The PDK used here is IHP SG13G2 with a modified .lib file: the timing, capacitance and power values were changed, while the .lef, .gds and wire RC files are unchanged. All results below are for the modified .lib, and differ from what the original PDK gives.

$ cat config.mk
export PLATFORM = ihp-sg13g2
export DESIGN_NAME = ternary_seq_ctrl
export DESIGN_NICKNAME = d
export VERILOG_FILES = /design/src/rtl/ternary_seq_ctrl.sv
export SDC_FILE = /design/constraint.sdc
export NUM_CORES = 1
export LEC_CHECK = 0
export BUFFER_PORTS_ARGS = -buffer_cell sg13g2_buf_2
export CORE_MARGIN = 20
export CORE_UTILIZATION = 59
export CTS_CLUSTER_SIZE = 8
export DETAILED_ROUTE_END_ITERATION = 7
export LIB_FILES = /design/modified/sg13g2_stdcell_typ_1p20V_25C.lib
export PLACE_DENSITY = 0.93
export SLEW_MARGIN = 15
export SYNTH_ARGS = -nofsm -noshare
export SYNTH_HDL_FRONTEND = slang
export SYNTH_SLANG_ARGS = --single-unit
export TNS_END_PERCENT = 100
$ cat constraint.sdc
create_clock -name clk -period 2.1 [get_ports clk]
set_input_delay 0.42 -clock clk [delete_from_list [all_inputs] [get_ports clk]]
set_output_delay 0.42 -clock clk [all_outputs]
set_load 0.005 [all_outputs]
$ cat src/rtl/ternary_seq_ctrl.sv
`default_nettype none
// ============================================================================
// Module   : ternary_seq_ctrl
// Purpose  : Phase controller for the ternary matrix-vector engine. Accepts
//            host commands, runs a gap-free weight-load burst into the loader,
//            then sequences input capture, compute and result drain per RUN.
// Revision : 1.0 - initial release
// ============================================================================
module ternary_seq_ctrl #(
  parameter  int MAX_IN_LEN  = 16,
  parameter  int MAX_OUT_LEN = 8,
  localparam int OUT_W   = $clog2(MAX_OUT_LEN),
  localparam int IN_W    = $clog2(MAX_IN_LEN),
  localparam int PARAM_W = IN_W + OUT_W,
  localparam int BEAT_W  = $clog2(2 * MAX_OUT_LEN)
) (
  input  logic               clk,
  input  logic               rst_n,
  input  logic               cmd_valid,
  input  logic [1:0]         cmd_op,
  input  logic [PARAM_W-1:0] cmd_param,
  output logic               cmd_ready,
  input  logic               data_valid,
  output logic               data_ready,
  output logic               load_ena,
  output logic [PARAM_W-1:0] load_param,
  input  logic               load_done,
  output logic               mac_start,
  input  logic               mac_done,
  output logic               out_valid,
  input  logic               out_ready,
  output logic [OUT_W-1:0]   out_sel,
  output logic               weights_valid,
  output logic               busy,
  output logic [1:0]         err
);

  localparam logic [1:0] OP_LOAD  = 2'b01;
  localparam logic [1:0] OP_RUN   = 2'b10;
  localparam logic [1:0] OP_ABORT = 2'b11;

  typedef enum logic [2:0] {
    S_IDLE     = 3'd0,
    S_LOAD     = 3'd1,
    S_SETTLE   = 3'd2,
    S_RUN_IN   = 3'd3,
    S_RUN_COMP = 3'd4,
    S_DRAIN    = 3'd5
  } state_t;

  state_t             state, state_nx;
  logic [BEAT_W-1:0]  beat, beat_nx;
  logic               load_ena_nx;
  logic [PARAM_W-1:0] load_param_nx;
  logic               mac_start_nx;
  logic               out_valid_nx;
  logic [OUT_W-1:0]   out_sel_nx;
  logic               weights_valid_nx;
  logic [1:0]         err_nx;

  logic               abort;
  logic [BEAT_W-1:0]  last_beat;

  assign abort     = cmd_valid && (cmd_op == OP_ABORT);
  // Burst is two beats (MSB, LSB) per output column.
  assign last_beat = {load_param[OUT_W-1:0], 1'b1};

  // Handshake strobes decode from registered state. The burst and the vector
  // capture are both entered one cycle after data_valid is seen, so the word
  // is consumed in the same cycle load_ena / mac_start are high.
  assign cmd_ready  = (state == S_IDLE);
  assign data_ready = ((state == S_LOAD) && load_ena) ||
                      ((state == S_RUN_IN) && mac_start);

  // Register all state and registered outputs; reset is synchronous.
  always_ff @(posedge clk) begin
    if (!rst_n) begin
      state         <= S_IDLE;
      beat          <= '0;
      load_ena      <= 1'b0;
      load_param    <= '0;
      mac_start     <= 1'b0;
      out_valid     <= 1'b0;
      out_sel       <= '0;
      weights_valid <= 1'b0;
      busy          <= 1'b0;
      err           <= 2'b00;
    end else begin
      state         <= state_nx;
      beat          <= beat_nx;
      load_ena      <= load_ena_nx;
      load_param    <= load_param_nx;
      mac_start     <= mac_start_nx;
      out_valid     <= out_valid_nx;
      out_sel       <= out_sel_nx;
      weights_valid <= weights_valid_nx;
      busy          <= (state_nx != S_IDLE);
      err           <= err_nx;
    end
  end

  // Next-state and next-output logic; ABORT overrides everything at the end.
  always_comb begin
    state_nx         = state;
    beat_nx          = beat;
    load_ena_nx      = load_ena;
    load_param_nx    = load_param;
    mac_start_nx     = 1'b0;
    out_valid_nx     = out_valid;
    out_sel_nx       = out_sel;
    weights_valid_nx = weights_valid;
    err_nx           = err;

    case (state)
      S_IDLE: begin
        if (cmd_valid && (cmd_op == OP_LOAD)) begin
          err_nx           = 2'b00;
          load_param_nx    = cmd_param;
          weights_valid_nx = 1'b0;
          beat_nx          = '0;
          load_ena_nx      = 1'b0;
          state_nx         = S_LOAD;
        end else if (cmd_valid && (cmd_op == OP_RUN)) begin
          load_param_nx = cmd_param;
          if (weights_valid) begin
            err_nx   = 2'b00;
            state_nx = S_RUN_IN;
          end else begin
            err_nx = 2'b10;
          end
        end
      end

      S_LOAD: begin
        if (!load_ena) begin
          if (data_valid) begin
            load_ena_nx = 1'b1;
            beat_nx     = '0;
          end
        end else if ((beat != '0) && !data_valid) begin
          // Underrun: the loader cannot tolerate a gap mid-burst.
          err_nx      = err | 2'b01;
          load_ena_nx = 1'b0;
          state_nx    = S_IDLE;
        end else if (beat == last_beat) begin
          load_ena_nx = 1'b0;
          if (load_done) begin
            state_nx = S_SETTLE;
          end else begin
            err_nx   = err | 2'b01;
            state_nx = S_IDLE;
          end
        end else begin
          beat_nx = beat + BEAT_W'(1);
        end
      end

      S_SETTLE: begin
        weights_valid_nx = 1'b1;
        state_nx         = S_IDLE;
      end

      S_RUN_IN: begin
        if (mac_start) begin
          state_nx = S_RUN_COMP;
        end else if (data_valid) begin
          mac_start_nx = 1'b1;
        end
      end

      S_RUN_COMP: begin
        if (mac_done) begin
          out_valid_nx = 1'b1;
          out_sel_nx   = '0;
          state_nx     = S_DRAIN;
        end
      end

      S_DRAIN: begin
        if (out_ready) begin
          if (out_sel == load_param[OUT_W-1:0]) begin
            out_valid_nx = 1'b0;
            out_sel_nx   = '0;
            state_nx     = S_IDLE;
          end else begin
            out_sel_nx = out_sel + OUT_W'(1);
          end
        end
      end

      default: begin
        state_nx = S_IDLE;
      end
    endcase

    if (abort && (state != S_IDLE)) begin
      state_nx     = S_IDLE;
      beat_nx      = '0;
      load_ena_nx  = 1'b0;
      mac_start_nx = 1'b0;
      out_valid_nx = 1'b0;
      out_sel_nx   = '0;
      err_nx       = err;
      // A partial or unsettled weight set is never usable.
      weights_valid_nx = ((state == S_LOAD) || (state == S_SETTLE)) ? 1'b0 : weights_valid;
    end
  end

endmodule
`default_nettype wire

$ cat ihp-sg13g2_excerpts/config.mk
# From ihp-sg13g2/config.mk (excerpt)
# A value set with ?= is a default, which the design's own settings replace.
export DONT_USE_CELLS += \
sg13g2_lgcp_1 \
sg13g2_sighold \
sg13g2_slgcp_1 \
sg13g2_dfrbp_2
export IO_PLACER_V ?= Metal2
export IO_PLACER_H ?= Metal3
export MIN_ROUTING_LAYER    ?= Metal2
export MAX_ROUTING_LAYER    ?= Metal5
$ cat ihp-sg13g2_excerpts/tech.lef
# From ihp-sg13g2/lef/sg13g2_tech.lef (excerpt)
LAYER Metal2
  TYPE ROUTING ;
  DIRECTION VERTICAL ;
  PITCH 0.48 ;
  WIDTH 0.20 ;
END Metal2
LAYER Metal3
  TYPE ROUTING ;
  DIRECTION HORIZONTAL ;
  PITCH 0.42 ;
  WIDTH 0.20 ;
END Metal3
LAYER Metal4
  TYPE ROUTING ;
  DIRECTION VERTICAL ;
  PITCH 0.48 ;
  WIDTH 0.20 ;
END Metal4
LAYER Metal5
  TYPE ROUTING ;
  DIRECTION HORIZONTAL ;
  PITCH 0.42 ;
  WIDTH 0.20 ;
END Metal5
# From ihp-sg13g2/lef/sg13g2_stdcell.lef (excerpt)
SITE CoreSite
  CLASS CORE ;
  SIZE 0.48 BY 3.78 ;
END CoreSite
$ cat ihp-sg13g2_excerpts/setRC.tcl
# From ihp-sg13g2/setRC.tcl (excerpt)
# kohm/um and pF/um, for estimates until the routed wires are extracted.
set_layer_rc -layer Metal2 -resistance 2.53519E-03 -capacitance 1.69121E-04
set_layer_rc -layer Metal3 -resistance 1.54329E-03 -capacitance 1.82832E-04
set_layer_rc -layer Metal4 -resistance 6.31424E-04 -capacitance 1.66454E-04
set_layer_rc -layer Metal5 -resistance 6.84051E-04 -capacitance 8.57431E-05
set_wire_rc -signal -resistance 2.07259E-03 -capacitance 1.73072E-04
set_wire_rc -clock -resistance 2.48603E-03 -capacitance 1.44812E-04
$ cat ihp-sg13g2_excerpts/modified/cells.lib
/* modified .lib: these are not the original PDK's values */
/* Excerpt of the modified library that the flow read. It holds, for a selection of cell families,
   the type with the most instances after synthesis of run 1. It also covers part of the worst setup
   path after synthesis of run 1. Some of that path's arcs have their delay table, with only the
   index points near the path's slews and loads. Where several tables fit an arc's edges, the
   slowest sets its delay; tables that set no delay on this path are left out. The other tables are
   samples, cut to their first index points. Everything else is left out. */
/* /design/modified/sg13g2_stdcell_typ_1p20V_25C.lib (modified) */
library (sg13g2_stdcell_typ_1p20V_25C) {
  delay_model : table_lookup;
  capacitive_load_unit (1,pf);
  leakage_power_unit : "1pW";
  time_unit : "1ns";
  voltage_unit : "1V";
  nom_voltage : 1.2;
  power_lut_template (POWER_7x7ds1) {
    variable_1 : input_transition_time;
    variable_2 : total_output_net_capacitance;
  }
  lu_table_template (TIMING_DELAY_7x7ds1) {
    variable_1 : input_net_transition;
    variable_2 : total_output_net_capacitance;
  }
  power_lut_template (passive_POWER_7x1ds1) {
    variable_1 : input_transition_time;
  }
  cell (sg13g2_a21oi_1) {
    area : 9.072;
    cell_leakage_power : 112.187;
    pin (Y) {
      direction : "output";
      function : "!((A1*A2)+B1)";
      timing () {
        related_pin : "A2";
        timing_sense : negative_unate;
        timing_type : combinational;
        cell_rise (TIMING_DELAY_7x7ds1) {
          index_1 ("0.0186, 0.0966");
          index_2 ("0.001, 0.0234, 0.039");
          values ( \
            "0.0368135, 0.124922, 0.185455", \
            "0.0556934, 0.147157, 0.207784" \
          );
        }
      }
      internal_power () {
        related_pin : "B1";
        rise_power (POWER_7x7ds1) {
          index_1 ("0.0186, 0.0966, 0.174");
          index_2 ("0.001, 0.0234");
          values ( \
            "0.00182997, 0.00219508", \
            "0.00178146, 0.00199201", \
            "0.00190712, 0.00192954" \
          );
        }
      }
    }
    pin (A1) {
      direction : "input";
      capacitance : 0.00271253;
      rise_capacitance : 0.00268733;
      fall_capacitance : 0.00273773;
    }
    pin (A2) {
      direction : "input";
      capacitance : 0.00274454;
      rise_capacitance : 0.00278624;
      fall_capacitance : 0.00270284;
    }
    pin (B1) {
      direction : "input";
      capacitance : 0.00259046;
      rise_capacitance : 0.00265392;
      fall_capacitance : 0.00252701;
    }
  }
  cell (sg13g2_a221oi_1) {
    area : 14.5152;
    pin (Y) {
      direction : "output";
      function : "!((A1*A2)+(B1*B2)+C1)";
      timing () {
        related_pin : "A2";
        timing_sense : negative_unate;
        timing_type : combinational;
        when : "(A1 * B1 * !B2 * !C1)";
        cell_rise (TIMING_DELAY_7x7ds1) {
          index_1 ("0.0966, 0.174");
          index_2 ("0.001, 0.0234");
          values ( \
            "0.099755, 0.234368", \
            "0.113531, 0.250059" \
          );
        }
      }
    }
    pin (A1) {
      direction : "input";
      capacitance : 0.0026699;
      rise_capacitance : 0.00264712;
      fall_capacitance : 0.00269266;
    }
    pin (A2) {
      direction : "input";
      capacitance : 0.00270222;
      rise_capacitance : 0.00274568;
      fall_capacitance : 0.00265877;
    }
    pin (B1) {
      direction : "input";
      capacitance : 0.00263208;
      rise_capacitance : 0.00262459;
      fall_capacitance : 0.00263956;
    }
    pin (B2) {
      direction : "input";
      capacitance : 0.00271853;
      rise_capacitance : 0.00277672;
      fall_capacitance : 0.00266035;
    }
    pin (C1) {
      direction : "input";
      capacitance : 0.00257031;
      rise_capacitance : 0.00264003;
      fall_capacitance : 0.00250059;
    }
  }
  cell (sg13g2_and2_1) {
    area : 9.072;
    cell_leakage_power : 105.96;
    pin (X) {
      direction : "output";
      function : "(A*B)";
      timing () {
        related_pin : "A";
        timing_sense : positive_unate;
        timing_type : combinational;
        cell_rise (TIMING_DELAY_7x7ds1) {
          index_1 ("0.0186, 0.0966, 0.174");
          index_2 ("0.001, 0.0234");
          values ( \
            "0.0404415, 0.0824", \
            "0.0600772, 0.102629", \
            "0.0729627, 0.116019" \
          );
        }
      }
    }
    pin (A) {
      direction : "input";
      capacitance : 0.00223745;
      rise_capacitance : 0.00223905;
      fall_capacitance : 0.00223585;
    }
    pin (B) {
      direction : "input";
      capacitance : 0.00223179;
      rise_capacitance : 0.00227876;
      fall_capacitance : 0.00218481;
    }
  }
  cell (sg13g2_buf_2) {
    area : 9.072;
    cell_leakage_power : 147.051;
    pin (X) {
      direction : "output";
      function : "A";
      timing () {
        related_pin : "A";
        timing_sense : positive_unate;
        timing_type : combinational;
        cell_rise (TIMING_DELAY_7x7ds1) {
          index_1 ("0.0186, 0.0966, 0.174");
          index_2 ("0.001, 0.0468, 0.078");
          values ( \
            "0.0398085, 0.0896034, 0.120677", \
            "0.066391, 0.116953, 0.147992", \
            "0.0835904, 0.135205, 0.166291" \
          );
        }
      }
    }
    pin (A) {
      direction : "input";
      capacitance : 0.00332646;
      rise_capacitance : 0.00338201;
      fall_capacitance : 0.00327091;
    }
  }
  cell (sg13g2_dfrbpq_1) {
    area : 48.9888;
    cell_leakage_power : 234.837;
    pin (Q) {
      direction : "output";
      function : "IQ";
      timing () {
        related_pin : "CLK";
        timing_sense : non_unate;
        timing_type : rising_edge;
        cell_rise (TIMING_DELAY_7x7ds1) {
          index_1 ("0.0186, 0.0966");
          index_2 ("0.001, 0.0234");
          values ( \
            "0.115671, 0.163951", \
            "0.143473, 0.192179" \
          );
        }
      }
    }
    pin (CLK) {
      direction : "input";
      capacitance : 0.00271429;
      rise_capacitance : 0.00290996;
      fall_capacitance : 0.002486;
      internal_power () {
        rise_power (passive_POWER_7x1ds1) {
          index_1 ("0.0186, 0.0966, 0.174");
          values ( \
            "0.00817463, 0.00788877, 0.00790831" \
          );
        }
      }
    }
    pin (D) {
      direction : "input";
      capacitance : 0.00139123;
      rise_capacitance : 0.00138134;
      fall_capacitance : 0.00140113;
    }
    pin (RESET_B) {
      direction : "input";
      capacitance : 0.00498493;
      rise_capacitance : 0.00499466;
      fall_capacitance : 0.00497681;
    }
    ff (IQ,IQN) {
      clear : "RESET_B'";
      clocked_on : "CLK";
      next_state : "D";
    }
  }
  cell (sg13g2_inv_1) {
    area : 5.4432;
    cell_leakage_power : 39.692;
    pin (Y) {
      direction : "output";
      function : "!(A)";
      timing () {
        related_pin : "A";
        timing_sense : negative_unate;
        timing_type : combinational;
        cell_rise (TIMING_DELAY_7x7ds1) {
          index_1 ("0.0186, 0.0966, 0.174");
          index_2 ("0.001, 0.0234, 0.039");
          values ( \
            "0.0141896, 0.0585789, 0.0884145", \
            "0.027485, 0.0878915, 0.118916", \
            "0.0341269, 0.111111, 0.145754" \
          );
        }
      }
    }
    pin (A) {
      direction : "input";
      capacitance : 0.0028101;
      rise_capacitance : 0.00286082;
      fall_capacitance : 0.0027594;
    }
  }
  cell (sg13g2_mux2_1) {
    area : 18.144;
    cell_leakage_power : 201.998;
    pin (X) {
      direction : "output";
      function : "(!S*A0)+(S*A1)";
      timing () {
        related_pin : "A0";
        timing_sense : positive_unate;
        timing_type : combinational;
        cell_rise (TIMING_DELAY_7x7ds1) {
          index_1 ("0.0186, 0.0966");
          index_2 ("0.001, 0.0234");
          values ( \
            "0.0692086, 0.131073", \
            "0.100319, 0.162475" \
          );
        }
      }
      internal_power () {
        related_pin : "S";
        rise_power (POWER_7x7ds1) {
          index_1 ("0.0186, 0.0966");
          index_2 ("0.001, 0.0234, 0.039");
          values ( \
            "0.00780602, 0.00813334, 0.00815699", \
            "0.00772747, 0.00803819, 0.00808841" \
          );
        }
      }
    }
    pin (A0) {
      direction : "input";
      capacitance : 0.00300299;
      rise_capacitance : 0.00304885;
      fall_capacitance : 0.00295713;
    }
    pin (A1) {
      direction : "input";
      capacitance : 0.00311538;
      rise_capacitance : 0.00316105;
      fall_capacitance : 0.00306971;
    }
    pin (S) {
      direction : "input";
      capacitance : 0.00545433;
      rise_capacitance : 0.00550432;
      fall_capacitance : 0.00540435;
    }
  }
  cell (sg13g2_nand2_1) {
    area : 7.2576;
    cell_leakage_power : 49.5598;
    pin (Y) {
      direction : "output";
      function : "!(A*B)";
    }
    pin (A) {
      direction : "input";
      capacitance : 0.00297251;
      rise_capacitance : 0.00301547;
      fall_capacitance : 0.00292955;
    }
    pin (B) {
      direction : "input";
      capacitance : 0.00306746;
      rise_capacitance : 0.00318891;
      fall_capacitance : 0.00294601;
    }
  }
  cell (sg13g2_nand3b_1) {
    area : 12.7008;
    pin (Y) {
      direction : "output";
      function : "!(!A_N*B*C)";
      timing () {
        related_pin : "A_N";
        timing_sense : positive_unate;
        timing_type : combinational;
        cell_fall (TIMING_DELAY_7x7ds1) {
          index_1 ("0.0186, 0.0966, 0.174");
          index_2 ("0.001, 0.0234, 0.039");
          values ( \
            "0.0700563, 0.196932, 0.282788", \
            "0.0990923, 0.225986, 0.312087", \
            "0.116961, 0.243923, 0.330197" \
          );
        }
      }
    }
    pin (A_N) {
      direction : "input";
      capacitance : 0.00228924;
      rise_capacitance : 0.0023201;
      fall_capacitance : 0.00225837;
    }
    pin (B) {
      direction : "input";
      capacitance : 0.00306228;
      rise_capacitance : 0.00317115;
      fall_capacitance : 0.0029534;
    }
    pin (C) {
      direction : "input";
      capacitance : 0.00307954;
      rise_capacitance : 0.00320448;
      fall_capacitance : 0.00295459;
    }
  }
  cell (sg13g2_nand4_1) {
    area : 10.8864;
    pin (Y) {
      direction : "output";
      function : "!(A*B*C*D)";
      timing () {
        related_pin : "B";
        timing_sense : negative_unate;
        timing_type : combinational;
        cell_fall (TIMING_DELAY_7x7ds1) {
          index_1 ("0.0186, 0.0966, 0.174");
          index_2 ("0.001, 0.0234, 0.039");
          values ( \
            "0.0655253, 0.229262, 0.341809", \
            "0.0893361, 0.258727, 0.371826", \
            "0.106293, 0.286667, 0.400598" \
          );
        }
      }
    }
    pin (A) {
      direction : "input";
      capacitance : 0.00295716;
      rise_capacitance : 0.00298954;
      fall_capacitance : 0.00292477;
    }
    pin (B) {
      direction : "input";
      capacitance : 0.00310065;
      rise_capacitance : 0.00320019;
      fall_capacitance : 0.0030011;
    }
    pin (C) {
      direction : "input";
      capacitance : 0.00311994;
      rise_capacitance : 0.00323257;
      fall_capacitance : 0.00300731;
    }
    pin (D) {
      direction : "input";
      capacitance : 0.00308932;
      rise_capacitance : 0.00321491;
      fall_capacitance : 0.00296374;
    }
  }
  cell (sg13g2_nor2_1) {
    area : 7.2576;
    cell_leakage_power : 58.8757;
    pin (Y) {
      direction : "output";
      function : "!(A+B)";
      timing () {
        related_pin : "A";
        timing_sense : negative_unate;
        timing_type : combinational;
        cell_rise (TIMING_DELAY_7x7ds1) {
          index_1 ("0.0186, 0.0966");
          index_2 ("0.001, 0.0234");
          values ( \
            "0.0385921, 0.159084", \
            "0.0603618, 0.187717" \
          );
        }
      }
    }
    pin (A) {
      direction : "input";
      capacitance : 0.00276702;
      rise_capacitance : 0.00274108;
      fall_capacitance : 0.00279295;
    }
    pin (B) {
      direction : "input";
      capacitance : 0.00265634;
      rise_capacitance : 0.00272342;
      fall_capacitance : 0.00258926;
    }
  }
  cell (sg13g2_o21ai_1) {
    area : 9.072;
    cell_leakage_power : 102.578;
    pin (Y) {
      direction : "output";
      function : "!((A1+A2)*B1)";
      timing () {
        related_pin : "A1";
        timing_sense : negative_unate;
        timing_type : combinational;
        cell_rise (TIMING_DELAY_7x7ds1) {
          index_1 ("0.0186, 0.0966, 0.174");
          index_2 ("0.001, 0.0234");
          values ( \
            "0.0728572, 0.243753", \
            "0.10393, 0.279075", \
            "0.124134, 0.309304" \
          );
        }
      }
    }
    pin (A1) {
      direction : "input";
      capacitance : 0.00320297;
      rise_capacitance : 0.00329097;
      fall_capacitance : 0.00311497;
    }
    pin (A2) {
      direction : "input";
      capacitance : 0.00317357;
      rise_capacitance : 0.00335116;
      fall_capacitance : 0.00299598;
    }
    pin (B1) {
      direction : "input";
      capacitance : 0.00304915;
      rise_capacitance : 0.00313464;
      fall_capacitance : 0.00296366;
    }
  }
  cell (sg13g2_or2_1) {
    area : 9.072;
    cell_leakage_power : 50.5538;
    pin (X) {
      direction : "output";
      function : "(A+B)";
      timing () {
        related_pin : "A";
        timing_sense : positive_unate;
        timing_type : combinational;
        cell_rise (TIMING_DELAY_7x7ds1) {
          index_1 ("0.0186, 0.0966, 0.174");
          index_2 ("0.001, 0.0234, 0.039");
          values ( \
            "0.0467844, 0.101543, 0.137592", \
            "0.0776302, 0.132823, 0.168917", \
            "0.0975225, 0.153437, 0.189496" \
          );
        }
      }
    }
    pin (A) {
      direction : "input";
      capacitance : 0.00269094;
      rise_capacitance : 0.00268064;
      fall_capacitance : 0.00270123;
    }
    pin (B) {
      direction : "input";
      capacitance : 0.00250386;
      rise_capacitance : 0.00256037;
      fall_capacitance : 0.00244734;
    }
  }
  cell (sg13g2_tiehi) {
    area : 7.2576;
    cell_leakage_power : 38.3236;
    pin (L_HI) {
      direction : "output";
      function : "1";
    }
  }
  cell (sg13g2_xor2_1) {
    area : 14.5152;
    cell_leakage_power : 181.121;
    pin (X) {
      direction : "output";
      function : "(A^B)";
      timing () {
        related_pin : "A";
        timing_sense : non_unate;
        timing_type : combinational;
        cell_rise (TIMING_DELAY_7x7ds1) {
          index_1 ("0.0186, 0.0966, 0.174");
          index_2 ("0.001, 0.0234, 0.039");
          values ( \
            "0.0346485, 0.112494, 0.165809", \
            "0.0515304, 0.132023, 0.185512", \
            "0.0618615, 0.148462, 0.202399" \
          );
        }
      }
    }
    pin (A) {
      direction : "input";
      capacitance : 0.00649216;
      rise_capacitance : 0.00656942;
      fall_capacitance : 0.00641487;
    }
    pin (B) {
      direction : "input";
      capacitance : 0.00580324;
      rise_capacitance : 0.00589495;
      fall_capacitance : 0.00571153;
    }
  }
}
(results with the modified .lib)
Word level (Yosys, flattened, before mapping)
Cells that the tools add are included.
Storage, ports and cells
  register bits: 24
  input bits: 16
  word-level logic and storage cells: 114
Operators by class
  add/sub/neg operators: 2
  equality and inequality tests: 23
  mux-type cells: 46
  bitwise logic cells: 4
  reduce and logical (&&, ||, !) cells: 28
Operators with widths (number)
  two-way mux 3 bit: 14
  two-way mux 4 bit: 5
  one-hot mux 3 bit (5 select lines): 1
  two-way mux 1 bit: 14
  two-way mux 7 bit: 2
  inequality test 3 x 1 -> 1 bit, second input constant: 3
  inequality test 3 bit, second input constant: 3
  nonzero test 3 bit: 3
  two-way mux 2 bit: 4
  inequality test 2 bit, second input constant: 4
  one-hot mux 4 bit (2 select lines): 1
  AND reduction 4 bit: 2
  logical AND 1 bit: 7
  equality test 3 x 2 -> 1 bit, second input constant: 2
  equality test 3 bit, second input constant: 2
  one-hot mux 1 bit (2 select lines): 3
  one-hot mux 3 bit (2 select lines): 1
  AND reduction 3 bit: 2
  AND reduction 6 bit: 1
  nonzero test 2 bit: 3
  AND reduction 5 bit: 1
  adder 4 x 1 -> 4 bit, second input constant: 1
  equality test 2 bit, second input constant: 2
  equality test 4 bit: 1
  15 further kinds: 21

Longest topological paths before layout
Gate-level depths: netlist of run 1.
  word-level depth: 7
  mapped depth: 6
  depth with buffers taken out: 5

Worst setup path before layout of run 1
No wires, ideal clock.
  kind: in2reg
  start point: input cmd_op[1]
  end point: register beat[3]
  library setup time: 0.088 ns
  data arrival time: 0.891 ns
  data required time: 2.012 ns
  path slack: 1.121 ns
  stages: 4
  cell sequence: nand3b_1 a221oi_1 nand4_1 a21oi_1
Between the ends
  cells in the longest elaborated chain, start to end: 4
  elaborated cells on any way between the ends: 8
  those cells by class: eq/ne: 3; reduce/logical: 5
RTL lines
  start, declared: RTL line 20  | input logic [1:0] cmd_op,
  equality test 2 x 1 -> 1 bit / equality test 2 bit (equally long branches): RTL line 116, 64
  logical AND 1 bit (on tied branches): RTL line 116, 64
  inequality test 2 x 1 -> 1 bit (no source line) / logical AND 1 bit (equally long branches)
  AND reduction 5 bit (no source line) / OR reduction 2 bit (equally long branches)
  end signal, assigned: RTL line 90  | beat <= beat_nx;
  end, declared: RTL line 52  | logic [BEAT_W-1:0] beat, beat_nx;
Parallel ways exist; a longest one is shown, timed or not.
A chain may end at the register's enable or synchronous reset.

Worst setup path after layout of run 1
  start point: register state[0]
  end point: output data_ready
Between the ends
  cells in the longest elaborated chain, start to end: 3
  elaborated cells on any way between the ends: 5
  those cells by class: eq/ne: 2; reduce/logical: 3
RTL lines
  start, declared: RTL line 51  | state_t state, state_nx;
  start signal, assigned: RTL line 89  | state <= state_nx;
  equality test 3 x 1 -> 1 bit / equality test 3 x 2 -> 1 bit (equally long branches): RTL line 72, 73
  logical AND 1 bit (on tied branches): RTL line 72, 73
  logical OR 1 bit (*): RTL line 72  | assign data_ready = ((state == S_LOAD) && load_ena) ||
  end, declared: RTL line 24  | output logic data_ready,
Every way passes the cells marked *; elsewhere a longest branch is shown, timed or not.

The excerpt's cells in the synthesized netlist of run 1
Instances and area
  dfrbpq_1: number 24, area of all instances 1175.7 µm²
  a21oi_1: number 16, area of all instances 145.2 µm²
  nor2_1: number 15, area of all instances 108.9 µm²
  and2_1: number 11, area of all instances 99.8 µm²
  nand2_1: number 9, area of all instances 65.3 µm²
  mux2_1: number 8, area of all instances 145.2 µm²
  xor2_1: number 7, area of all instances 101.6 µm²
  nand4_1: number 7, area of all instances 76.2 µm²
  o21ai_1: number 6, area of all instances 54.4 µm²
  inv_1: number 5, area of all instances 27.2 µm²
  nand3b_1: number 4, area of all instances 50.8 µm²
  buf_2: number 4, area of all instances 36.3 µm²
  or2_1: number 3, area of all instances 27.2 µm²
  a221oi_1: number 2, area of all instances 29.0 µm²
  tiehi: number 1, area of all instances 7.3 µm²
  types not in the excerpt (13): number 46, area of all instances 488.1 µm²
  all cells: number 168, area of all instances 2638.1 µm²

Slew, load and delay along the worst setup path after synthesis of run 1
No wires, ideal clock.
Launch
  kind: in2reg
  arrival at the input port: 0.4200 ns
Arc by arc
  nand3b_1: arc A_N -> Y, transitions fall -> fall, input transition 0.0000 ns, load capacitance 0.0104 pF, cell delay 0.1163 ns, output arrival 0.5363 ns
  a221oi_1: arc A2 -> Y, transitions fall -> rise, input transition 0.1024 ns, load capacitance 0.0146 pF, cell delay 0.1829 ns, output arrival 0.7192 ns
  nand4_1: arc B -> Y, transitions rise -> fall, input transition 0.1675 ns, load capacitance 0.0027 pF, cell delay 0.1185 ns, output arrival 0.8377 ns
  a21oi_1: arc A2 -> Y, transitions fall -> rise, input transition 0.0791 ns, load capacitance 0.0014 pF, cell delay 0.0530 ns, output arrival 0.8907 ns
End of the path
  data arrival time: 0.8907 ns
  data required time: 2.0121 ns
  path slack: 1.1214 ns

(results with the modified .lib)
==> results of run 1 <==
## kinds of logic (layout without fill, tap and decap cells)
kind of cell	count (synthesis)	in the layout	share of synthesized area (%)
and+or+nand+nor	88	88	31.22
AOI/OAI and AO/OA	25	25	9.147
DFF	24	24	44.57
xor gates and xnor gates	11	11	6.052
buffers and inverters	11	48	3.232
muxes	8	8	5.502
other	1	24	0.2751
## where the power goes
| group | internal (mW) | switching [mW] |
|---|---|---|
| logic | 0.0506 | 0.0680 |
| clock network | 0.0345 | 0.0915 |
| registers | 0.478 | 0.0143 |
## metrics by stage
| step | utilization, % | hold slack (ps) | setup WS, ps | total power [mW] | instances |
|---|---|---|---|---|---|
| finish | 78.13 | 219.0 | 955.5 | 0.7367 | 228 |
| CTS | 78.13 | 221.8 | 950.4 | 0.7427 | 228 |
| global route | 78.13 | 237.6 | 893.9 | 0.7717 | 228 |
| detailed placement | 76.99 | 212.0 | 860.3 | 0.6159 | 223 |
| global placement | 76.99 | 207.5 | 893.7 | 0.6086 | 223 |
| floorplan | - | 204.4 | 1121 | 0.5703 | 191 |
## layer usage
metal / up-vias / global-route usage [%]
Metal1: 696 / -
Metal2: 552 / 17.15
Metal3: 29 / 9.367
Metal4: 0 / 0.08707
Metal5: - / 0
## synthesized netlist by cell type (6+ instances only)
cell,number
sg13g2_nor2_1,15
sg13g2_and2_1,11
sg13g2_nand2_1,9
sg13g2_nand2b_1,8
sg13g2_mux2_1,8
sg13g2_a21oi_1,16
sg13g2_dfrbpq_1,24
sg13g2_o21ai_1,6
sg13g2_nor2b_1,10
sg13g2_nand4_1,7
sg13g2_xor2_1,7
## layout make-up
type / instances / area (sq um) / share of cell area, %
tie cells: 24 / 174.2 / 5.565
flip-flops and latches: 24 / 1176 / 37.57
clock buffers: 5 / 45.36 / 1.449
inverters: 5 / 27.22 / 0.8696
multi-input cells: 132 / 1370 / 43.77
repair buffers: 38 / 337.5 / 10.78
## worst register-to-register path, stage delays in order (launching register included)
cell and delay (ps):
sg13g2_dfrbpq_1 190, sg13g2_xnor2_1 70, sg13g2_nand4_1 340, sg13g2_nor3_1 230
sg13g2_nor4_1 90, sg13g2_a21oi_1 50
## registers in the layout, summed over array words and instances (netlist names)
name and count:
beat 4, busy 1, err 2, load_ena 1, load_param 7, mac_start 1, out_sel 3, out_valid 1
state 3, weights_valid 1
## cells in the final DEF, fill, tap and decap left out, types with 4 or more instances in the layout
| master | instances |
|---|---|
| sg13g2_buf_2 | 39 |
| sg13g2_buf_1 | 4 |
| sg13g2_nor3_1 | 5 |
| sg13g2_nor2_1 | 15 |
| sg13g2_dfrbpq_1 | 24 |
| sg13g2_inv_1 | 5 |
| sg13g2_and2_1 | 11 |
| sg13g2_nor2b_1 | 10 |
| sg13g2_nand2_1 | 9 |
| sg13g2_nand4_1 | 7 |
| sg13g2_nand2b_1 | 8 |
| sg13g2_and3_1 | 5 |
| sg13g2_tiehi | 24 |
| sg13g2_xor2_1 | 7 |
| sg13g2_mux2_1 | 8 |
| sg13g2_nand3b_1 | 4 |
| sg13g2_nand3_1 | 5 |
| sg13g2_o21ai_1 | 6 |
| sg13g2_a21oi_1 | 16 |
| sg13g2_xnor2_1 | 4 |
## how the worst max path moves through the flow
stage	slack, ps	to	start	cells after the start
6_report	960	data_ready	state[0]$_SDFF_PN0_	3
5_1_grt	890	busy$_SDFF_PN0_	load_param[2]$_SDFFE_PN0P_	5
4_1_cts	950	data_ready	state[0]$_SDFF_PN0_	3
3_5_place_dp	860	out_valid$_SDFFE_PP0P_	cmd_op[0]	5
3_3_place_gp	890	out_valid$_SDFFE_PP0P_	cmd_op[0]	5
2_1_floorplan	1120	beat[3]$_SDFFE_PP0P_	cmd_op[1]	4
==> results.txt, run 1 <==
----------------------------------------------------
[Run status]
  Result of the run ... completed

[Setup path]
  Endpoint of the worst-slack reg-to-reg timing path ... busy$_SDFF_PN0_
  Maximum fanout encountered on the critical timing path ... 7
  Reg2Reg Depth ... 5
  Critical Path Slowest Stage Cell ... sg13g2_nor2b_1
  Library cell appearing most often on the critical path ... sg13g2_nor2b_1
  Largest stage delay on the critical path ... 200 ps
  CP Launch Type ... flip-flop
  Critical Path, Cell by Cell ... nor2b_1 -> nor2b_1 -> buf_2
  Reg-to-reg setup timing slack ... 1050 ps
  Type of the setup path with the least slack ... flip-flop to output pin
  Cell type group with the largest total delay on the critical path ... simple AND/OR/NAND/NOR gates
  Critical path buffers and inverters ... 1
  Required time worst endpoint ... 1680 ps
  Arr. time, crit path ... 720 ps
  Source of the worst register-to-register timing path ... load_param[2]$_SDFFE_PN0P_
  Element type at the critical path end ... output pin

[Synth]
  Avg Inst Size Synth ... 15.70 sq um
  Cell accounting for the most synthesized area ... sg13g2_dfrbpq_1
  Top cells by area in the synthesized netlist ... sg13g2_dfrbpq_1 (45%), sg13g2_a21oi_1 (5.5%), sg13g2_mux2_1 (5.5%)
  Netlist Area Pre-Place ... 2638 sq um
  Post-synthesis sequential element count ... 24
  Sequential element share of the synthesized area ... 44.57%
  Number of warning messages in the yosys log ... 1
  Ys flop type ... sg13g2_dfrbpq_1
  Area fraction of the dominant cell type after synthesis ... 44.57%
  Library cells used by synthesis ... 28
  Synth Instances ... 168

[STA]
  Final Hold Viols ... 0
  RSZ-0062 raised after global routing ... false
  Number of max-fanout violations in the final report ... 0
  Transition time of the tightest slew-check pin ... 385.8 ps
  Clock skew ... 5.031 ps
  Upper clock frequency limit ... 0.8737 GHz
  Final-report max-slew violation count ... 0
  Endpoints failing setup ... 0
  Relative slew slack ... 84.61%
  Post-Route Setup TNS ... 0 ps
  Final clock period utilization by the worst path ... 54.50%
  Final critical path time including I/O delays and setup ... 1145 ps

[Clock tree]
  Clock tree from TritonCTS ... done
  CTS Buf Count ... 5
  # hold bufs at CTS ... 0
  Clock root cell ... sg13g2_buf_2
  Cts repair resizes ... 0
  Number of buffers between clock root and the deepest sink ... 2
  Count of buffers added by post-CTS timing repair for setup ... 0
  Worst skew pair latency ... 140 ps
  Number of sinks on the clock net ... 24
  Clock transition at the registers of the reported paths ... 50 ps
  H-tree level count ... 2

[Die]
  Placeable core region ... 4006 sq um
  Overall die width ... 106.9 um
  Die outline height ... 106.9 um
  Initial core utilization ... 65.85%
  # IOs ... 35
  Num tapcells ... 0
  Number of rows in the core area ... 16
  Die outline area ... 11420 sq um

[Route]
  Total iterations of the first detailed-routing run ... 4
  Detailed-routing wirelength on Metal2 ... 2768 um
  Amount of wire on Metal4 after detailed routing ... 160 um
  Drc violations ... 0
  Initial DRC Count ... 67
  ANT nets after route ... 0
  Routed wire length ... 5096 um
  Mean routed wirelength per cell ... 22.35 um
  Total number of vias ... 1277
  Number of vias per cell after detailed routing ... 5.601
  Routed wl Metal3 ... 2167 um
  Highest metal layer used by the detailed router ... Metal4

[Final layout]
  Diode insertion count for antenna repair ... 0
  Area growth syn-to-layout ... 18.64%
  Filler cell count in the final layout ... 172
  Share of layout cells above drive strength 1 ... 17.98%
  Nets@finish ... 246
  Final design area excluding fillers ... 3130 sq um

[Global routing]
  Maximum number of pins on one net before global-route repair ... 9
  Sum of overflow across all layers after global routing ... 0
  Initial antenna violation count ... 0
  First-pass GRT wire length ... 7862 um
  Total routing usage reported by global routing ... 6.397%
  Via count of the first global-routing pass ... 1265

[Placed design]
  IO Port Bufs ... 34
  Cell area reported after detailed placement ... 3084 sq um
  Placed wire-length estimate ... 4174 um
  Weighted congestion reported at the end of routability-driven placement ... 0.5003

[Hold path]
  Hold Path Cell Cnt ... 2
  Worst hold path class ... flip-flop to flip-flop
  Hold Path Origin ... err[0]$_SDFFE_PN0P_
  Hold endpoint ... err[0]$_SDFFE_PN0P_

[Flow run]
  Max-cap viol count ... 0

[Pwr]
  Leakage power total ... 47.43 nW
  Power per standard cell area ... 235.4 nW/um^2
  Worst vdd ir ... 0.001287 V

----------------------------------------------------
Note: power is estimated with default switching activity, not from simulation.
==> run 2: changes to the inputs <==
CORE_UTILIZATION = 49   (was 59)
PLACE_DENSITY = 0.83   (was 0.93)
clock period = 1 ns   (was 2.1 ns; I/O delays follow)
(results with the modified .lib)
==> run 2 against run 1 <==
Final cell count rose by 1.8%; wire length fell by 2.0%; worst setup slack worse by 830 ps; worst hold slack got worse by 23 ps; core utilization down 14 points; sequential cell count is the same; register-to-register slack worse by 910 ps; critical path depth increased by 1; clock-buffer cell count is the same; combinational power up 110%; clock power grew to 2.7 times the previous value; total power grew 120%.
==> results.txt, run 2 (synthesis gave the netlist of run 1 again) <==
----------------------------------------------------
[Run status]
  Result of the run ... completed

[Clock tree]
  Clock transition at the registers of the reported paths ... 30 ps (-20 ps)
  Number of sinks on the clock net ... 24 (unchanged)
  Count of buffers added by post-CTS timing repair for setup ... 0 (unchanged)
  Cts repair resizes ... 0 (unchanged)
  CTS Buf Count ... 5 (unchanged)
  Clock root cell ... sg13g2_buf_4
  Clock tree from TritonCTS ... done
  # hold bufs at CTS ... 0 (unchanged)
  Worst skew pair latency ... 140 ps (about the same)
  Number of buffers between clock root and the deepest sink ... 2 (unchanged)
  H-tree level count ... 2 (unchanged)

[Final layout]
  Diode insertion count for antenna repair ... 0 (unchanged)
  Top Registers ... load_param x7, beat x4
  Most frequent cells in the layout ... sg13g2_buf_2 (36), sg13g2_dfrbpq_1 (24), sg13g2_tiehi (24), sg13g2_a21oi_1 (16), sg13g2_nor2_1 (15)
  Filler cell count in the final layout ... 272 (+58%)
  Sequential cell area in the final layout ... 1176 sq um (unchanged)
  Area growth syn-to-layout ... 21.25%
  Total area of multi-input combinational cells ... 1379 sq um (+0.66%)
  Nets@finish ... 250 (+1.6%)
  Most frequent standard cell in the layout excluding fill and tap cells ... sg13g2_buf_2
  Number of flip-flops in the largest register ... 7 (unchanged)
  Largest Register ... load_param
  Share of layout cells above drive strength 1 ... 19.40% (+1.4 points)

[STA]
  Post-Route Setup TNS ... 0 ps (unchanged)
  Final Hold Viols ... 0 (unchanged)
  RSZ-0062 raised after global routing ... false
  Upper clock frequency limit ... 1.141 GHz
  Final clock period utilization by the worst path ... 87.65%
  Clock skew ... 4.379 ps (-0.6517 ps)
  Final worst setup slack ... 123.5 ps (-832.0 ps)
  Endpoints failing setup ... 0 (unchanged)
  Relative slew slack ... 90.64% (+6.0 points)
  Number of max-fanout violations in the final report ... 0 (unchanged)
  Final-report max-slew violation count ... 0 (unchanged)
  Transition time of the tightest slew-check pin ... 234.6 ps (-151.2 ps)
  Final critical path time including I/O delays and setup ... 876.5 ps

[Die]
  # IOs ... 35 (unchanged)
  Overall die width ... 113.4 um (+6.1%)
  Num tapcells ... 0 (unchanged)
  Placeable core region ... 4964 sq um (+24%)
  Number of rows in the core area ... 18 (+2)
  Die outline height ... 113.4 um (+6.1%)
  Initial core utilization ... 53.14% (-13 points)
  Die outline area ... 12850 sq um (+13%)

[Pwr]
  Leakage power total ... 82.60 nW (+74%)
  Power per standard cell area ... 508.9 nW/um^2 (+120%)
  Worst vdd ir ... 0.004703 V (+270%)

[Setup path]
  Required time worst endpoint ... 800 ps (-880 ps)
  Maximum fanout encountered on the critical timing path ... 5 (-2)
  Arr. time, crit path ... 680 ps (-40 ps)
  Type of the setup path with the least slack ... flip-flop to output pin
  CP Launch Type ... flip-flop
  Element type at the critical path end ... output pin

[Global routing]
  First-pass GRT wire length ... 8049 um (+2.4%)
  Total routing usage reported by global routing ... 5.784% (-0.61 points)
  Sum of overflow across all layers after global routing ... 0 (unchanged)
  Via count of the first global-routing pass ... 1337 (+5.7%)
  Maximum number of pins on one net before global-route repair ... 9 (unchanged)
  Initial antenna violation count ... 0 (unchanged)

[Placed design]
  Weighted congestion reported at the end of routability-driven placement ... 0.4923 (-1.6%)
  Placed wire-length estimate ... 4027 um (-3.5%)
  IO Port Bufs ... 34 (unchanged)
  Pre-CTS setup slack ... 74.11 ps (-786.2 ps)

[Route]
  Total number of vias ... 1249 (-2.2%)
  Routed wire length ... 4996 um (-2.0%)
  Total iterations of the first detailed-routing run ... 4 (unchanged)
  ANT nets after route ... 0 (unchanged)
  Drc violations ... 0 (unchanged)
  Number of vias per cell after detailed routing ... 5.384 (-3.9%)
  Initial DRC Count ... 65 (-3.0%)
  Mean routed wirelength per cell ... 21.53 um (-3.7%)

[Flow run]
  Max-cap viol count ... 0 (unchanged)

[Hold path]
  Worst hold path class ... primary input to flip-flop

----------------------------------------------------
[run 2: report_power, final]
part           switching, mW  total [mW]  internal [mW]
logic                  0.144       0.254          0.110
registers             0.0252        1.03           1.01
clock network          0.208       0.341          0.133
[run 2: stage by stage]
stage | cells | utilization, % | total power [mW] | cell area (sq um) | hold WS (ps)
detailed placement | 227 | 62.79 | 1.292 | 3117 | 211.6
CTS | 232 | 64.25 | 1.640 | 3190 | 189.2
global route | 232 | 64.44 | 1.711 | 3199 | 185.8
finish | 232 | 64.44 | 1.628 | 3199 | 195.7
global placement | 227 | 62.79 | 1.288 | 3117 | 210.8
floorplan | 191 | - | 1.198 | 2805 | 204.4
[run 2: worst paths after layout]
path / from / end / slack [ps] / cells after the start
worst max-delay path: state[2]$_SDFF_PN0_ / data_ready / 120 / 4
worst max register to register: state[0]$_SDFF_PN0_ / out_valid$_SDFFE_PP0P_ / 140 / 6
worst min register to register: err[1]$_SDFFE_PN0P_ / err[1]$_SDFFE_PN0P_ / 210 / 2
worst min-delay path: rst_n / load_param[6]$_SDFFE_PN0P_ / 200 / 2
[run 2: cell type report]
type | count | share of cell area (%)
Sequential cell | 24 | 36.76
Timing Repair Buffer | 42 | 11.57
Multi-Input combinational cell | 132 | 43.11
Clock buffer | 5 | 2.269
Tie cell | 24 | 5.445
Inverter | 5 | 0.8508
[run 2: routing by layer]
metal	wire length, um	track usage, %	up-vias
Metal1	-	-	705
Metal2	2797	14.86	536
Metal3	2159	9.015	8
Metal4	39	0	0
Metal5	0	0	-
[run 2: critical path: stages (launching register included)]
cell and delay, ps:
sg13g2_dfrbpq_1 160, sg13g2_buf_1 90, sg13g2_nor2b_2 100, sg13g2_nor2b_1 130, sg13g2_buf_2 60
==> run 3: changes to the inputs <==
GPL_TIMING_DRIVEN = 0   (was unset)
(results with the modified .lib)
==> run 3 against run 2 <==
Combinational power up 2%; largest power group unchanged; final cell count rose by 0.86%; clock power is 2% lower; critical path depth grew 3; sequential cell count unchanged; core utilization increased by 0.33 points; non-clock buffer count increased by 2; clock-buffer cell count did not move.
==> results.txt, run 3 (synthesis gave the netlist of run 1 again) <==
----------------------------------------------------
[Run status]
  Result of the run ... completed

[Setup path]
  Critical Path, Cell by Cell ... buf_4 -> buf_1 -> or2_1 -> nor2_1 -> nand3b_1 -> and3_1 -> nor3_1
  Source of the worst register-to-register timing path ... state[1]$_SDFF_PN0_
  Reg-to-reg setup timing slack ... 100 ps (-40 ps)
  Element type at the critical path end ... flip-flop
  Endpoint of the worst-slack reg-to-reg timing path ... load_ena$_SDFFE_PP0P_
  Maximum fanout encountered on the critical timing path ... 8 (+3)
  Required time worst endpoint ... 1040 ps (+240 ps)
  Critical Path Slowest Stage Cell ... sg13g2_dfrbpq_1
  Largest stage delay on the critical path ... 160 ps (about the same)
  Cell type group with the largest total delay on the critical path ... simple AND/OR/NAND/NOR gates
  Reg2Reg Depth ... 7 (+1)
  Type of the setup path with the least slack ... flip-flop to flip-flop
  Timing startpoint of the critical path ... state[1]$_SDFF_PN0_
  CP Launch Type ... flip-flop
  Critical path buffers and inverters ... 2 (unchanged)
  Arr. time, crit path ... 940 ps (+260 ps)

[Pwr]
  Power per standard cell area ... 505.9 nW/um^2 (-0.58%)
  Worst vdd ir ... 0.01226 V (+160%)
  Leakage power total ... 82.76 nW (+0.19%)

[Final layout]
  Top Registers ... load_param x7, beat x4
  Area growth syn-to-layout ... 21.87%
  Nets@finish ... 252 (+0.80%)
  Final Core Density ... 64.77% (+0.33 points)
  Filler cell count in the final layout ... 266 (-2.2%)
  Largest Register ... load_param
  Most frequent cells in the layout ... sg13g2_buf_2 (38), sg13g2_dfrbpq_1 (24), sg13g2_tiehi (24), sg13g2_a21oi_1 (16), sg13g2_nor2_1 (15)
  Share of layout cells above drive strength 1 ... 19.66% (+0.26 points)
  Most frequent standard cell in the layout excluding fill and tap cells ... sg13g2_buf_2
  Diode insertion count for antenna repair ... 0 (unchanged)
  Number of flip-flops in the largest register ... 7 (unchanged)

[Route]
  Initial DRC Count ... 69 (+6.2%)
  Total iterations of the first detailed-routing run ... 4 (unchanged)
  Routed wl Metal3 ... 2185 um (+1.2%)
  Routed wire length ... 5106 um (+2.2%)
  Total number of vias ... 1303 (+4.3%)
  Number of vias per cell after detailed routing ... 5.568 (+3.4%)
  Drc violations ... 0 (unchanged)
  Detailed-routing wirelength on Metal2 ... 2818 um (+0.75%)
  Amount of wire on Metal4 after detailed routing ... 102 um (+160%)
  Mean routed wirelength per cell ... 21.82 um (+1.3%)
  ANT nets after route ... 0 (unchanged)

[STA]
  Post-Route Setup TNS ... 0 ps (unchanged)
  Final-report max-slew violation count ... 0 (unchanged)
  Relative slew slack ... 91.13% (+0.49 points)
  Number of max-fanout violations in the final report ... 0 (unchanged)
  Final Hold Viols ... 0 (unchanged)
  Upper clock frequency limit ... 1.110 GHz (-2.7%)
  Final clock period utilization by the worst path ... 90.13% (+2.5 points)
  Clock skew ... 3.730 ps (-0.6494 ps)
  RSZ-0062 raised after global routing ... false
  Transition time of the tightest slew-check pin ... 222.5 ps (-12.17 ps)
  Endpoints failing setup ... 0 (unchanged)
  Final critical path time including I/O delays and setup ... 901.3 ps (+24.72 ps)

[Global routing]
  Sum of overflow across all layers after global routing ... 0 (unchanged)
  Maximum number of pins on one net before global-route repair ... 9 (unchanged)
  First-pass GRT wire length ... 8258 um (+2.6%)
  Via count of the first global-routing pass ... 1335 (-0.15%)
  Total routing usage reported by global routing ... 5.841% (+0.058 points)
  Initial antenna violation count ... 0 (unchanged)

[Hold path]
  Hold Path Cell Cnt ... 2 (unchanged)
  Worst hold path class ... primary input to flip-flop
  Hold endpoint ... load_param[0]$_SDFFE_PN0P_
  Hold Path Origin ... rst_n

[Die]
  Placeable core region ... 4964 sq um (unchanged)
  Die outline area ... 12850 sq um (unchanged)
  Initial core utilization ... 53.14% (unchanged)
  Number of rows in the core area ... 18 (unchanged)
  Die outline height ... 113.4 um (unchanged)
  # IOs ... 35 (unchanged)
  Overall die width ... 113.4 um (unchanged)
  Num tapcells ... 0 (unchanged)

[Clock tree]
  H-tree level count ... 2 (unchanged)
  Count of buffers added by post-CTS timing repair for setup ... 0 (unchanged)
  Clock root cell ... sg13g2_buf_4
  Cts repair resizes ... 0 (unchanged)
  Number of buffers between clock root and the deepest sink ... 2 (unchanged)
  Number of sinks on the clock net ... 24 (unchanged)
  Clock tree from TritonCTS ... done
  Clock transition at the registers of the reported paths ... 30 ps (about the same)
  Worst skew pair latency ... 140 ps (about the same)
  # hold bufs at CTS ... 0 (unchanged)
  CTS Buf Count ... 5 (unchanged)

[Flow run]
  Max-cap viol count ... 0 (unchanged)

[Placed design]
  IO Port Bufs ... 34 (unchanged)
  Weighted congestion reported at the end of routability-driven placement ... 0.4899 (-0.49%)
  Placed wire-length estimate ... 4086 um (+1.5%)

----------------------------------------------------
## run 3: cell count changes in the layout (fill, tap and decap cells not counted)
cell             before  now
sg13g2_nor2b_1        9   10
sg13g2_nor2b_2        1    0
sg13g2_nand2b_1       7    8
sg13g2_nand2b_2       2    1
sg13g2_buf_2         36   38
sg13g2_buf_4          5    6
sg13g2_buf_1          6    5
## run 3: worst max path at each step
stage | slack [ps] | cells past startpoint | to
6_report | 100 | 7 | load_ena$_SDFFE_PP0P_
5_1_grt | 20 | 5 | mac_start$_SDFF_PP0_
4_1_cts | 100 | 5 | mac_start$_SDFF_PP0_
3_5_place_dp | 30 | 5 | beat[3]$_SDFFE_PP0P_
3_3_place_gp | 50 | 5 | beat[3]$_SDFFE_PP0P_
2_1_floorplan | 240 | 4 | beat[3]$_SDFFE_PP0P_
## run 3: worst register-to-register path, stage by stage, from the launching register on
cell and delay [ps]:
sg13g2_dfrbpq_1 160, sg13g2_buf_4 60, sg13g2_buf_1 90, sg13g2_or2_1 120, sg13g2_nor2_1 110, sg13g2_nand3b_1 120
sg13g2_and3_1 70, sg13g2_nor3_1 90
## run 3: per-stage QoR
| step | hold slack, ps | cell area, sq um | instances | total power [mW] | setup slack (ps) |
|---|---|---|---|---|---|
| after floorplan | 204.4 | 2805 | 191 | 1.198 | 241.4 |
| after global placement | 209.9 | 3114 | 225 | 1.287 | 48.91 |
| after detailed placement | 213.2 | 3143 | 229 | 1.298 | 34.43 |
| after CTS | 166.8 | 3215 | 234 | 1.643 | 104.0 |
| after global routing | 164.8 | 3215 | 234 | 1.715 | 20.99 |
| final | 172.6 | 3215 | 234 | 1.627 | 98.75 |
## run 3: layer usage
layer	GRT usage (%)	up-vias	share of wire, %
Metal1	-	710	-
Metal2	14.83	571	55
Metal3	9.244	22	43
Metal4	0	0	2.0
Metal5	0	-	0
## run 3: cell type report
type	instances	area [sq um]	share of cell area [%]
multi-input combinational	132	1370	42.61
sequential	24	1176	36.57
timing repair buffer	38	337.5	10.50
tie	24	174.2	5.418
clock buffer	5	72.58	2.257
buffer	6	58.06	1.806
inverter	5	27.22	0.8465
## run 3: power breakdown
| group | internal (mW) | switching [mW] |
|---|---|---|
| registers | 1.01 | 0.0265 |
| logic | 0.112 | 0.146 |
| clock network | 0.133 | 0.202 |
